<file path="config.mk">
export PLATFORM = asap7
export DESIGN_NAME = gcd_req_scheduler
export DESIGN_NICKNAME = d
export VERILOG_FILES = /design/src/rtl/gcd_req_scheduler.sv
export SDC_FILE = /design/constraint.sdc
export NUM_CORES = 1
export LEC_CHECK = 0
export BUFFER_PORTS_ARGS = -buffer_cell BUFx2_ASAP7_75t_R
export CAP_MARGIN = 40
export CELL_PAD_IN_SITES_DETAIL_PLACEMENT = 0
export CELL_PAD_IN_SITES_GLOBAL_PLACEMENT = 2
export CORE_MARGIN = 1
export CORE_UTILIZATION = 33
export CORNER = TC
export CTS_BUF_LIST = BUFx16f_ASAP7_75t_R
export CTS_CLUSTER_DIAMETER = 8
export DETAILED_ROUTE_END_ITERATION = 10
export PLACE_DENSITY = 0.88
export SYNTH_ARGS = -nofsm -noshare
export SYNTH_HDL_FRONTEND = slang
export SYNTH_SLANG_ARGS = --single-unit
export TNS_END_PERCENT = 1
</file>
<file path="constraint.sdc">
# times in ps, capacitances in fF
create_clock -name clk -period 370 [get_ports clk]
set_input_delay 74 -clock clk [delete_from_list [all_inputs] [get_ports clk]]
set_output_delay 74 -clock clk [all_outputs]
set_load 2 [all_outputs]
</file>
<file path="src/rtl/gcd_req_scheduler.sv">
// Round-robin scheduler that shares one GCD engine among N_REQ requesters, with a WAIT watchdog.
// Optional build macro GCD_ZERO_BYPASS_EN answers jobs with a zero operand without using the engine.
module gcd_req_scheduler #(
   parameter int N_REQ   = 4,
   parameter int W       = 8,
   parameter int TIMEOUT = 1023
) (
   input  logic                       clk,
   input  logic                       rst,
   input  logic [N_REQ-1:0]           req_valid,
   input  logic [N_REQ*W-1:0]         req_a,
   input  logic [N_REQ*W-1:0]         req_b,
   output logic [N_REQ-1:0]           req_ready,
   output logic [N_REQ-1:0]           resp_valid,
   output logic [W-1:0]               resp_result,
   output logic                       resp_err,
   output logic                       eng_start,
   output logic [W-1:0]               eng_a,
   output logic [W-1:0]               eng_b,
   output logic                       eng_clr,
   input  logic                       eng_done,
   input  logic [W-1:0]               eng_result,
   output logic                       busy,
   output logic [$clog2(N_REQ)-1:0]   grant_id
);

   localparam int GW = $clog2(N_REQ);

   typedef enum logic [1:0] {
      ST_IDLE  = 2'd0,
      ST_ISSUE = 2'd1,
      ST_WAIT  = 2'd2,
      ST_RESP  = 2'd3
   } state_t;

   state_t          state_r;
   state_t          state_nxt_s;
   logic [GW-1:0]   last_grant_r;
   logic [GW-1:0]   grant_id_r;
   logic [GW-1:0]   win_idx_s;
   logic [GW-1:0]   cand_s;
   logic            win_found_s;
   logic            hs_s;
   logic            zero_job_s;
   logic            timeout_s;
   logic [W-1:0]    win_a_s;
   logic [W-1:0]    win_b_s;
   logic [15:0]     timer_r;
   logic [N_REQ-1:0] resp_valid_r;
   logic [W-1:0]    resp_result_r;
   logic            resp_err_r;
   logic            eng_start_r;
   logic            eng_clr_r;
   logic [W-1:0]    eng_a_r;
   logic [W-1:0]    eng_b_r;
   logic            busy_r;

   function automatic logic [N_REQ-1:0] onehot(input logic [GW-1:0] idx);
      logic [N_REQ-1:0] v;
      v      = '0;
      v[idx] = 1'b1;
      return v;
   endfunction

   // Round-robin search starting just after the last granted requester
   always_comb begin
      win_found_s = 1'b0;
      win_idx_s   = '0;
      cand_s      = '0;
      for (int k = 1; k <= N_REQ; k++) begin
         cand_s = GW'((int'(last_grant_r) + k) % N_REQ);
         if (!win_found_s && req_valid[cand_s]) begin
            win_found_s = 1'b1;
            win_idx_s   = cand_s;
         end else begin
            win_found_s = win_found_s;
         end
      end
   end

   assign win_a_s   = req_a[int'(win_idx_s)*W +: W];
   assign win_b_s   = req_b[int'(win_idx_s)*W +: W];
   assign hs_s      = (state_r == ST_IDLE) && win_found_s;
   assign timeout_s = (timer_r == 16'(TIMEOUT - 1));
   assign req_ready = hs_s ? onehot(win_idx_s) : {N_REQ{1'b0}};

`ifdef GCD_ZERO_BYPASS_EN
   assign zero_job_s = (win_a_s == {W{1'b0}}) || (win_b_s == {W{1'b0}});
`else
   assign zero_job_s = 1'b0;
`endif

   // State register
   always_ff @(posedge clk or posedge rst) begin
      if (rst) begin
         state_r <= ST_IDLE;
      end else begin
         state_r <= state_nxt_s;
      end
   end

   // Next-state decode; done takes priority over the watchdog
   always_comb begin
      state_nxt_s = state_r;
      case (state_r)
         ST_IDLE: begin
            if (hs_s) begin
               state_nxt_s = zero_job_s ? ST_RESP : ST_ISSUE;
            end else begin
               state_nxt_s = ST_IDLE;
            end
         end
         ST_ISSUE: state_nxt_s = ST_WAIT;
         ST_WAIT: begin
            if (eng_done || timeout_s) begin
               state_nxt_s = ST_RESP;
            end else begin
               state_nxt_s = ST_WAIT;
            end
         end
         ST_RESP: state_nxt_s = ST_IDLE;
         default: state_nxt_s = ST_IDLE;
      endcase
   end

   // Datapath and registered outputs; strobes default low every cycle
   always_ff @(posedge clk or posedge rst) begin
      if (rst) begin
         last_grant_r  <= GW'(N_REQ - 1);
         grant_id_r    <= '0;
         timer_r       <= 16'd0;
         resp_valid_r  <= '0;
         resp_result_r <= '0;
         resp_err_r    <= 1'b0;
         eng_start_r   <= 1'b0;
         eng_clr_r     <= 1'b0;
         eng_a_r       <= '0;
         eng_b_r       <= '0;
         busy_r        <= 1'b0;
      end else begin
         eng_start_r  <= 1'b0;
         eng_clr_r    <= 1'b0;
         resp_valid_r <= '0;
         busy_r       <= (state_nxt_s != ST_IDLE);
         case (state_r)
            ST_IDLE: begin
               if (hs_s) begin
                  eng_a_r    <= win_a_s;
                  eng_b_r    <= win_b_s;
                  grant_id_r <= win_idx_s;
                  if (zero_job_s) begin
                     resp_valid_r  <= onehot(win_idx_s);
                     resp_result_r <= (win_a_s == {W{1'b0}}) ? win_b_s : win_a_s;
                     resp_err_r    <= 1'b0;
                  end else begin
                     eng_start_r <= 1'b1;
                  end
               end else begin
                  eng_start_r <= 1'b0;
               end
            end
            ST_ISSUE: timer_r <= 16'd0;
            ST_WAIT: begin
               timer_r <= timer_r + 16'd1;
               if (eng_done) begin
                  resp_valid_r  <= onehot(grant_id_r);
                  resp_result_r <= eng_result;
                  resp_err_r    <= 1'b0;
               end else if (timeout_s) begin
                  resp_valid_r  <= onehot(grant_id_r);
                  resp_result_r <= '0;
                  resp_err_r    <= 1'b1;
                  eng_clr_r     <= 1'b1;
               end else begin
                  resp_valid_r <= '0;
               end
            end
            ST_RESP: last_grant_r <= grant_id_r;
            default: resp_valid_r <= '0;
         endcase
      end
   end

   assign resp_valid  = resp_valid_r;
   assign resp_result = resp_result_r;
   assign resp_err    = resp_err_r;
   assign eng_start   = eng_start_r;
   assign eng_clr     = eng_clr_r;
   assign eng_a       = eng_a_r;
   assign eng_b       = eng_b_r;
   assign busy        = busy_r;
   assign grant_id    = grant_id_r;

endmodule

</file>
Yosys cells after proc, flatten, opt, wreduce, memory -nomap -nowiden

Cells that the tools add are included.

Add/sub/neg operators: 5
Order comparisons: 8
Equal/unequal tests: 4
Shift-type cells: 2
Muxes and demuxes: 37
Reductions and logical operators: 16

Operator list:

| cell                                                                                 | count |
|---|---|
| 32-bit by 6-bit indexed part select with 8-bit output                                | 2 |
| 16-bit case mux with 2 select lines                                                  | 1 |
| 1-bit 2-to-1 mux                                                                     | 19 |
| 2-bit by 3-bit < comparator with 1-bit output (second input constant)                | 6 |
| 16-bit by 1-bit adder with 16-bit output (second input constant)                     | 1 |
| 16-bit by 10-bit == test with 1-bit output (second input constant)                   | 1 |
| 4-bit 2-to-1 mux                                                                     | 4 |
| 8-bit 2-to-1 mux                                                                     | 2 |
| 1-bit binary-select mux with 2-bit select                                            | 4 |
| 2-bit 2-to-1 mux                                                                     | 4 |
| 2-bit case mux with 4 select lines                                                   | 1 |
| 1-bit logical AND                                                                    | 6 |
| 2-bit nonzero test                                                                   | 3 |
| 2-bit by 1-bit adder with 2-bit output (second input constant)                       | 2 |
| 2-bit adder (second input constant)                                                  | 2 |
| 1-bit demux with 2-bit select                                                        | 2 |
| 2-bit == test (second input constant)                                                | 2 |
| 2-bit by 1-bit greater-or-equal comparator with 1-bit output (second input constant) | 2 |
| 2-bit AND reduction                                                                  | 2 |
| 1-bit logical NOT                                                                    | 3 |
| 2-bit by 1-bit == test with 1-bit output (second input constant)                     | 1 |
| 2-bit logical NOT                                                                    | 1 |
| 1-bit logical OR                                                                     | 1 |

Register bits: 54
Input port bits: 79
Output and inout port bits: 38
Logic and storage cells: 84

Longest topological paths before layout

Gate-level depths: netlist of run 1.

Depth in word-level cells: 18
Mapped depth: 7
Gate-level depth less buffers: 6

Least setup slack after synthesis of run 1

OpenSTA, ideal clock, no wires.

Kind: input -> output
Start point: input port req_valid[3]
End point: output port req_ready[2]
Arrival time: 255.2 ps
Required time: 296.0 ps
Path slack: 40.8 ps
Cell stages on the path: 6
Buffers on the path: 1
Cells stage by stage: OR4x1 NAND3x1 INVx1 NAND2x1 BUFx2 NOR2x1

Longest elaborated chain between the ends: 17
Elaborated cells between the ends (all ways): 29

Ends and longest elaborated chain:

| item                                                                                                                          | RTL line | RTL |
|---|---|---|
| start, declared                                                                                                               | 10       | `input logic [N_REQ-1:0] req_valid,` |
| 1-bit binary-select mux with 2-bit select                                                                                     | 72       | `if (!win_found_s && req_valid[cand_s]) begin` |
| 1-bit 2-to-1 mux (not written as such)                                                                                        | 72       |  |
| 1-bit 2-to-1 mux                                                                                                              | 72       |  |
| 1-bit logical NOT                                                                                                             | 72       |  |
| 1-bit logical AND                                                                                                             | 72       |  |
| 1-bit 2-to-1 mux                                                                                                              | 72       |  |
| 1-bit logical NOT                                                                                                             | 72       |  |
| 1-bit logical AND                                                                                                             | 72       |  |
| 1-bit 2-to-1 mux                                                                                                              | 72       |  |
| 1-bit logical NOT                                                                                                             | 72       |  |
| 1-bit logical AND                                                                                                             | 72       |  |
| 2-bit 2-to-1 mux                                                                                                              | 72       |  |
| 2-bit by 3-bit < comparator with 1-bit output or 2-bit by 1-bit greater-or-equal comparator with 1-bit output (tied branches) | n/a      |  |
| 1-bit logical AND                                                                                                             | n/a      |  |
| 1-bit 2-to-1 mux                                                                                                              | n/a      |  |
| 1-bit demux with 2-bit select                                                                                                 | n/a      |  |
| 4-bit 2-to-1 mux *                                                                                                            | 85       | `assign req_ready = hs_s ? onehot(win_idx_s) : {N_REQ{1'b0}};` |
| end, declared                                                                                                                 | 13       | `output logic [N_REQ-1:0] req_ready,` |

Every way passes the cells marked *; elsewhere a longest branch is shown, timed or not. The select of a mux whose other input is x is not followed.

Final worst setup path of run 1

Same ends and word-level chain as after synthesis.

==> results of run 1 <==
power by group through the flow:
stage | logic (W) | registers [W] | clock network [W]
after floorplan | 0.000315 | 0.000258 | 0
after global placement | 0.000401 | 0.000271 | 0
after detailed placement | 0.000403 | 0.000271 | 0
after CTS | 0.000404 | 0.000269 | 0.000167
after global routing | 0.000423 | 0.000272 | 0.000172
final | 0.000400 | 0.000269 | 0.000164
flip-flops by register name (all words and copies together), names as in the netlist:
| name | flops |
|---|---|
| grant_id | 2 |
| resp_result | 8 |
| eng_a | 8 |
| timer_r | 16 |
| eng_clr | 1 |
| resp_valid | 4 |
| resp_err | 1 |
| last_grant_r | 2 |
| eng_start | 1 |
| busy | 1 |
| eng_b | 8 |
| state_r | 2 |
worst register-to-register path, stage delays in order (launching register included):
cell	delay (ps)
DFFASRHQNx1	79
OR5x1	58
OR5x1	54
OR4x1	53
OA211x2	39
AO21x2	26
synthesized netlist by cell type, drive strengths merged:
library cell | number | area, um2
AND5 | 2 | 0.233
TIEHI | 1 | 0.0437
NAND2 | 9 | 0.787
OR4 | 7 | 0.714
DFFASRHQN | 54 | 20.5
XOR2 | 1 | 0.160
OA21 | 4 | 0.408
OR3 | 3 | 0.262
OAI21 | 6 | 0.700
AND2 | 33 | 2.89
OR5 | 3 | 0.350
AOI22 | 1 | 0.146
AO21 | 15 | 1.33
AO32 | 8 | 0.933
OA222 | 1 | 0.175
AND4 | 1 | 0.102
NAND3 | 1 | 0.160
AOI221 | 2 | 0.408
OA211 | 24 | 2.80
BUF | 21 | 1.55
NOR2 | 14 | 1.22
OR2 | 4 | 0.350
AND3 | 11 | 0.962
AOI21 | 2 | 0.233
AO221 | 32 | 4.67
INV | 59 | 2.58
AO31 | 1 | 0.233
worst max-delay path by stage:
| stage | cells past startpoint | to | start |
|---|---|---|---|
| 2_1_floorplan | 6 | req_ready[2] | req_valid[3] |
| 5_1_grt | 5 | req_ready[2] | state_r[1] |
| 6_report | 7 | req_ready[2] | req_valid[3] |
| 3_3_place_gp | 8 | eng_b[5] | req_valid[3] |
| 4_1_cts | 5 | req_ready[2] | state_r[1] |
| 3_5_place_dp | 8 | eng_b[2] | req_valid[3] |
layer usage:
metal	share of wire, %	global-route usage (%)
M4	16	5.55
M2	35	14.5
M6	0	0
M7	0	0
M3	45	13.0
M5	3.2	1.66
per-stage QoR:
stage	util [%]	setup slack (ps)	hold WS, ps	power [W]
3_5_place_dp	43.8	16.8	61.2	0.000674
2_1_floorplan	-	40.8	57.8	0.000573
3_3_place_gp	43.8	21.6	60.4	0.000672
5_1_grt	45.2	8.72	56.4	0.000867
6_report	45.2	21.4	56.8	0.000833
4_1_cts	45.2	18.5	56.2	0.000840
layout make-up:
class / instances / area [um2] / area share (%)
tie cells: 54 / 2.36 / 3.97
well taps: 84 / 2.45 / 4.12
inverters: 59 / 2.60 / 4.36
repair buffers: 128 / 9.51 / 16.0
clock inverters: 3 / 0.248 / 0.417
flip-flops and latches: 54 / 20.5 / 34.4
clock buffers: 5 / 1.60 / 2.70
multi-input cells: 185 / 20.2 / 34.0
cell families after synthesis:
family                    Yosys count
xor gates and xnor gates            1
and+or+nand+nor                    88
buffers and inverters              80
DFF                                54
AOI/OAI and AO/OA                  96
other                               1
==> qor.yml, run 1 <==
cts_setup_buffers: 0
synth_area_per_cell_um2: 0.140
layout-drive-gt1-share_pct: 42.2
cts.clk_slew.worst_paths_ps: 13
cp-end-kind: "output port"
cp_num_buf_inv: 3
clkPwrFrac_pct: 19.7
ctsResizeCount: 0
final_cell_count_no_fill: 572
path_max_fanout: 9
route.detailed.drc: 0
critPathMostFrequentCell: "BUFx2"
seq_power_share_pct: 32.3
post_drt_via_cell_ratio: 6.34
dieArea_um2: 187
clkSinkCount: 54
detail_route.wl_per_cell_um: 1.84
start_kind: "input pin"
rows: 42
cp_top_family: "simple AND/OR/NAND/NOR gates"
hold_path_depth: 2
rsz0062_at_grt: "false"
ant_nets: 0
htree_levels: 2
max_freq_mhz: 2870
fp.dieH_um: 13.7
min_to: "resp_result[6]"
period_share_pct: 94.2
synth_xor_area_share_pct: 0.357
fin_area_um2: 59.5
grt-ovfl-total: 0
fin_skew_ps: 2.89
cp_slowest_stage_delay_ps: 47
netSwitchingPower_w: 0.000315
dp_hpwl_um: 817
p_leak_nw: 40.5
ir_drop_mv: 3.89
power_density_nw_per_um2: 14000
synth.distinct_cells: 29
wl_m2_um: 371
placed_cells: 564
r2r_start: "timer_r[2]"
swShare_pct: 37.8
synthAdderAreaFrac_pct: 0
reg2reg_to: "timer_r[15]"
synth_comb_area_leader: "compound AO/OA/AOI/OAI gates"
die_w_um: 13.7
synth_compound_area_share_pct: 26.8
critical_path.cell_chain: "BUFx2 > OR4x1 > NAND3x1 > INVx1 > NAND2x1 > NOR2x1 > BUFx2"
netlist_area_um2: 44.9
track_usage_pct: 7.03
area_growth_pct: 32.5
synth_cells: 320
max-cap-violations: 0
final_common_cell: "BUFx2"
cts_buffers: 5
wl_m4_um: 169
ys_ff_latch: 54
status: "completed"
num_antenna_cells: 0
finalCriticalPeriod_ps: 349
grt_pass1_vias: 3479
report.final.slew_viol_count: 0
hold_path.startpoint: "eng_result[6]"
grt_max_degree: 44
power.internal_w: 0.000518
yosysSeqAreaShare_pct: 45.6
critical_path_class: "input pin to output port"
dr.pass1.iters: 4
rrSetupSlack_ps: 56
crit_arrival_ps: 275
ys_warn_count: 1
final_cell_mix: "116 x BUFx2, 58 x INVx1, 54 x DFFASRHQNx1, 54 x TIEHIx1, 33 x AND2x2"
finalNetCount: 566
start_util_pct: 34.1
cts_root_buf: "BUFx16f"
rr_worst_depth: 5
worst_slew_pin_slew_ps: 191
cpMaxStageDelayCell: "OR4x1"
finalSetupViolCount: 0
postPlaceCellArea_um2: 57.6
core_um2: 132
final_hold_viol_count: 0
grt_pass1_wl_mm: 1.67
slew_headroom_pct: 40.4
vias: 3624
wl_m3_um: 476
drtIter0Drc: 110
gp_congestion: 0.561
critPathRequiredTime_ps: 296
fillers: 724
drt_wl_total_mm: 1.05
p_comb_share_pct: 48.1
hold_path.class: "input pin to register"
clockBufferDepth: 2
cts_tree: "built"
ctsHoldBuffers: 0
portBuffers: 116
ios: 117
synth-simple-area-share_pct: 17.9
clk_latency_ps: 42
setup_tns_ps: 0
Note: power is estimated with default switching activity, not from simulation.
==> inputs of run 2 (changes only) <==
--- a/config.mk
+++ b/config.mk
@@ -9,12 +9,13 @@
 export CAP_MARGIN = 40
 export CELL_PAD_IN_SITES_DETAIL_PLACEMENT = 0
 export CELL_PAD_IN_SITES_GLOBAL_PLACEMENT = 2
-export CORE_MARGIN = 1
+export CORE_MARGIN = 0.75
 export CORE_UTILIZATION = 33
 export CORNER = TC
 export CTS_BUF_LIST = BUFx16f_ASAP7_75t_R
 export CTS_CLUSTER_DIAMETER = 8
 export DETAILED_ROUTE_END_ITERATION = 10
+export MAX_ROUTING_LAYER = M5
 export PLACE_DENSITY = 0.88
 export SYNTH_ARGS = -nofsm -noshare
 export SYNTH_HDL_FRONTEND = slang
==> run 2 against run 1 <==
  * Sequential share of layout area down 0.14 points
  * Clock skew grew 0.12 ps
  * Critical path depth did not move
  * Worst hold slack worse by 0.54 ps
  * Flip-flop and latch count is the same
  * Combinational power grew 2%
  * Critical endpoint unchanged
  * Highest routed layer unchanged
  * Maximum frequency hardly changed
  * Wire length down 3.1%
==> qor.yml, run 2 (same netlist as run 1, synthesis figures left out) <==
area_growth_pct: 33.1
finalSetupViolCount: 0  # unchanged
track_usage_pct: 9.24  # +2.2 points
swShare_pct: 37.5  # -0.25 points
cts.clk_slew.worst_paths_ps: 12  # about the same
path_max_fanout: 6  # -3
dieArea_um2: 173  # -7.2%
final_common_cell: "BUFx2"
cts_root_buf: "BUFx16f"
final_hold_viol_count: 0  # unchanged
worst_slew_pin_slew_ps: 118  # -73.0 ps
finalNetCount: 569  # +0.53%
core_um2: 132  # unchanged
rsz0062_at_grt: "false"
cp-end-kind: "output port"
top_register: "timer_r"
vias: 3660  # +0.99%
cts_setup_buffers: 0  # unchanged
max_freq_mhz: 2870  # about the same
final_util_pct: 45.3  # +0.19 points
critPathRequiredTime_ps: 296  # about the same
p_comb_share_pct: 49.2  # +1.1 points
clk_latency_ps: 41  # about the same
clkSinkCount: 54  # unchanged
period_share_pct: 94.2  # about the same
fp.dieH_um: 13.2  # -3.7%
p_leak_nw: 40.9  # +0.92%
rows: 42  # unchanged
die_w_um: 13.2  # -3.7%
grt_pass1_vias: 3438  # -1.2%
ir_drop_mv: 3.26  # -16%
power.internal_w: 0.000521  # +0.65%
wl_m2_um: 392  # +5.7%
detail_route.wl_per_cell_um: 1.78  # -3.5%
ctsHoldBuffers: 0  # unchanged
grt_max_degree: 28  # -36%
post_drt_via_cell_ratio: 6.38  # +0.64%
final_cell_mix: "116 x BUFx2, 58 x INVx1, 54 x DFFASRHQNx1, 54 x TIEHIx1, 33 x AND2x2"
ant_nets: 0  # unchanged
gp_congestion: 0.606  # +8.1%
report.final.slew_viol_count: 0  # unchanged
hold_path.class: "input pin to async pin"
ctsResizeCount: 0  # unchanged
fin_skew_ps: 3.01  # +0.120 ps
drt_wl_total_mm: 1.02  # -3.1%
final_cell_count_no_fill: 574  # +0.35%
wl_m3_um: 464  # -2.5%
placed_cells: 565  # +0.18%
setup_tns_ps: 0  # unchanged
layout-drive-gt1-share_pct: 42.4  # +0.24 points
ios: 117  # unchanged
start_util_pct: 34.1  # unchanged
seq_power_share_pct: 31.6  # -0.7 points
drtIter0Drc: 135  # +23%
dp_hpwl_um: 798  # -2.4%
clockBufferDepth: 2  # unchanged
num_antenna_cells: 0  # unchanged
largest_reg_flops: 16  # unchanged
netSwitchingPower_w: 0.000313  # -0.41%
dr.pass1.iters: 4  # unchanged
power_density_nw_per_um2: 14000  # -0.17%
finalCriticalPeriod_ps: 349  # +0.0322 ps
wl_m4_um: 138  # -18%
slew_headroom_pct: 63.2  # +23 points
max-cap-violations: 0  # unchanged
grt-ovfl-total: 0  # unchanged
route.detailed.drc: 0  # unchanged
cts_tree: "built"
start_kind: "input pin"
cts_buffers: 5  # unchanged
clkPwrFrac_pct: 19.2  # -0.5 points
hold_ws_ps: 56.3  # -0.536 ps
grt_pass1_wl_mm: 1.61  # -3.4%
htree_levels: 2  # unchanged
portBuffers: 116  # unchanged
crit_arrival_ps: 275  # about the same
status: "completed"
critical_path_class: "input pin to output port"
==> run 2: cell types whose count changed in the layout (fill, tap and decap cells not counted) <==
cell    delta
BUFx3      +2
BUFx6f     +1
INVx3      -1
==> run 2: per-layer routing <==
layer / vias to the layer above / global-route usage, % / share of wire [%]
M7: - / - / 0
M6: 0 / - / 0
M5: 0 / 1.36 / 2.4
M4: 41 / 4.41 / 14
M3: 256 / 13.7 / 46
M2: 1945 / 15.3 / 38
M1: 1418 / - / -
==> run 2: final cells by class <==
type | instances | area, um2
timing repair buffer | 131 | 9.83
inverter | 59 | 2.60
multi-input combinational | 185 | 20.2
clock buffer | 5 | 1.60
sequential | 54 | 20.5
tap | 84 | 2.45
tie | 54 | 2.36
fill | 698 | 72.0
clock inverter | 2 | 0.175
==> run 2: per-stage QoR <==
stage | setup slack (ps) | instance area, um2 | total power, W
finish | 21.3 | 59.7 | 0.000835
global route | 10.8 | 59.7 | 0.000871
CTS | 9.63 | 59.5 | 0.000836
detailed placement | 19.4 | 57.8 | 0.000675
global placement | 21.4 | 57.8 | 0.000673
floorplan | 40.8 | 47.2 | 0.000573
==> run 2: worst paths after layout <==
path / startpoint / endpoint / slack [ps] / depth (start not counted)
setup / recovery: req_valid[3] / req_ready[2] / 21 / 7
hold / removal: rst / eng_a[7] / 56 / 2
setup reg to reg: timer_r[2] / timer_r[15] / 55 / 5
hold reg to reg: resp_err / resp_err / 61 / 1
max in group asynchronous: rst / resp_result[5] / 227 / 3
min in group clk: eng_result[6] / resp_result[6] / 58 / 2
==> run 2: worst max-delay path: stages <==
cell,delay [ps]
BUFx2,23
OR4x1,47
NAND3x1,35
INVx1,27
NAND2x1,24
NOR2x1,14
BUFx2,27
==> run 2: power groups by stage <==
stage          logic, W  clock network [W]  registers, W
4_1_cts        0.000405           0.000163      0.000268
3_3_place_gp   0.000403                  0      0.000270
5_1_grt        0.000434           0.000169      0.000268
2_1_floorplan  0.000315                  0      0.000258
3_5_place_dp   0.000405                  0      0.000271
6_report       0.000410           0.000161      0.000264
==> inputs of run 3 (changes only) <==
--- a/config.mk
+++ b/config.mk
@@ -10,14 +10,13 @@
 export CELL_PAD_IN_SITES_DETAIL_PLACEMENT = 0
 export CELL_PAD_IN_SITES_GLOBAL_PLACEMENT = 2
 export CORE_MARGIN = 0.75
-export CORE_UTILIZATION = 33
+export CORE_UTILIZATION = 30
 export CORNER = TC
 export CTS_BUF_LIST = BUFx16f_ASAP7_75t_R
 export CTS_CLUSTER_DIAMETER = 8
 export DETAILED_ROUTE_END_ITERATION = 10
-export MAX_ROUTING_LAYER = M5
-export PLACE_DENSITY = 0.88
+export PLACE_DENSITY = 0.82
 export SYNTH_ARGS = -nofsm -noshare
 export SYNTH_HDL_FRONTEND = slang
 export SYNTH_SLANG_ARGS = --single-unit
-export TNS_END_PERCENT = 1
+export TNS_END_PERCENT = 50
==> run 3 against run 2 <==
  * Die area up 8.8%
  * Clock skew down 0.30 ps
  * Maximum frequency is 0.67% higher
  * Final cell count is 0.52% higher
  * Sequential share of layout area down 0.092 points
  * Power increased by 0.31%
  * First-iteration DRC count down 0.74%
  * Wire length grew 2.3%
  * Critical path type is now register to output port
  * Largest power group unchanged
==> qor.yml, run 3 (same netlist as run 1, synthesis figures left out) <==
status: "completed"
rows: 45  # +7.1%
final_hold_viol_count: 0  # unchanged
clkPwrFrac_pct: 20.1  # +0.9 points
cp-end-kind: "output port"
slew_headroom_pct: 57.9  # -5.3 points
ios: 117  # unchanged
drtIter0Drc: 134  # -0.74%
grt_pass1_vias: 3466  # +0.81%
max_freq_mhz: 2890  # +0.67%
fillers: 750  # +7.4%
seq_power_share_pct: 32.0  # +0.4 points
route.detailed.drc: 0  # unchanged
cts_buffers: 5  # unchanged
crit_start: "state_r[1]"
critical_path.cell_chain: "NAND3x1 > INVx1 > NAND2x1 > NOR2x1 > BUFx2"
max-cap-violations: 0  # unchanged
detail_route.wl_per_cell_um: 1.81  # +1.7%
top_register: "timer_r"
portBuffers: 116  # unchanged
clkSinkCount: 54  # unchanged
final_common_cell: "BUFx2"
fin_ws_ps: 23.7  # +2.33 ps
die_w_um: 13.7  # +4.3%
finalNetCount: 565  # -0.70%
layout-drive-gt1-share_pct: 42.1  # -0.35 points
grt_max_degree: 34  # +21%
clk_latency_ps: 42  # about the same
post-place-ws_ps: 28.7  # +9.30 ps
final_cell_mix: "116 x BUFx2, 58 x INVx1, 54 x DFFASRHQNx1, 54 x TIEHIx1, 33 x AND2x2"
setup_tns_ps: 0  # unchanged
netSwitchingPower_w: 0.000318  # +1.5%
ant_nets: 0  # unchanged
ir_drop_mv: 3.71  # +14%
power_density_nw_per_um2: 14000  # about the same
cts_root_buf: "BUFx16f"
post_drt_via_cell_ratio: 6.39  # +0.24%
start_kind: "register"
hold_path.class: "input pin to register"
hold_ws_ps: 56.2  # -0.0812 ps
cts_tree: "built"
path_max_fanout: 10  # +4
dr.pass1.iters: 4  # unchanged
finalSetupViolCount: 0  # unchanged
critical_path_class: "register to output port"
cts_setup_buffers: 0  # unchanged
final_util_pct: 40.4  # -5.0 points
cpMaxStageDelayCell: "DFFASRHQNx1"
gp_congestion: 0.557  # -8.1%
fp.dieH_um: 13.7  # +4.3%
dieArea_um2: 188  # +8.8%
clockBufferDepth: 2  # unchanged
hold_path_depth: 2
fin_skew_ps: 2.71  # -0.299 ps
grt-ovfl-total: 0  # unchanged
critPathRequiredTime_ps: 296  # about the same
ctsResizeCount: 0  # unchanged
rr_worst_depth: 5  # unchanged
p_leak_nw: 40.5  # -0.99%
worst_slew_pin_slew_ps: 135  # +16.9 ps
largest_reg_flops: 16  # unchanged
period_share_pct: 93.6  # -0.63 points
crit_arrival_ps: 272  # -2 ps
power_w: 0.000837  # +0.31%
ctsHoldBuffers: 0  # unchanged
grt_pass1_wl_mm: 1.68  # +4.3%
r2r_start: "timer_r[4]"
hold_path.startpoint: "eng_result[1]"
core_um2: 148  # +13%
cts.clk_slew.worst_paths_ps: 14  # about the same
num_antenna_cells: 0  # unchanged
p_comb_share_pct: 47.9  # -1.3 points
report.final.slew_viol_count: 0  # unchanged
drt_wl_total_mm: 1.04  # +2.3%
vias: 3688  # +0.77%
area_growth_pct: 33.4
swShare_pct: 38.0  # +0.44 points
dp_hpwl_um: 804  # +0.80%
cp_slowest_stage_delay_ps: 96  # +49 ps
start_util_pct: 30.3  # -3.8 points
rsz0062_at_grt: "false"
track_usage_pct: 6.79  # -2.5 points
power.internal_w: 0.000519  # -0.39%
finalCriticalPeriod_ps: 346  # -2.33 ps
htree_levels: 2  # unchanged
[run 3: area by class of cell]
| cell class | count | area (um2) | share of cell area, % |
|---|---|---|---|
| Clock inverter | 3 | 0.510 | 0.852 |
| Sequential cell | 54 | 20.5 | 34.2 |
| Tap cell | 90 | 2.62 | 4.38 |
| Tie cell | 54 | 2.36 | 3.95 |
| Timing Repair Buffer | 127 | 9.48 | 15.8 |
| Clock buffer | 5 | 1.60 | 2.68 |
| Inverter | 59 | 2.60 | 4.34 |
| Multi-Input combinational cell | 185 | 20.2 | 33.8 |
[run 3: worst paths after layout]
kind	end	slack (ps)
max	req_ready[2]	24
min	resp_result[1]	56
max reg2reg	timer_r[15]	52
min reg2reg	resp_err	61
max in group asynchronous	eng_a[3]	222
min in group asynchronous	resp_result[1]	61
[run 3: routing by layer]
layer	up-vias	global-route usage, %	wire, um
M1	1411	-	-
M2	1961	14.7	392
M7	-	0	0
M4	48	4.05	136
M6	0	0	0
M5	0	1.73	31
M3	268	12.9	481
[run 3: power by group through the flow]
| stage | clock network (W) | registers (W) | logic (W) |
|---|---|---|---|
| after global placement | 0 | 0.000270 | 0.000404 |
| after detailed placement | 0 | 0.000270 | 0.000406 |
| final | 0.000168 | 0.000268 | 0.000401 |
| after global routing | 0.000177 | 0.000271 | 0.000427 |
| after floorplan | 0 | 0.000258 | 0.000315 |
| after CTS | 0.000172 | 0.000268 | 0.000406 |
[run 3: stage by stage]
stage	cell area, um2	std cells
floorplan	47.2	373
global placement	57.8	569
detailed placement	57.8	569
CTS	59.9	577
global route	59.9	577
finish	59.9	577
[run 3: worst max-delay path: cells and delay by family (launching register included)]
kind / cells / cell delay [ps]
flip-flops: 1 / 96
AND/OR/NAND/NOR: 3 / 75
buffers and inverters: 2 / 57
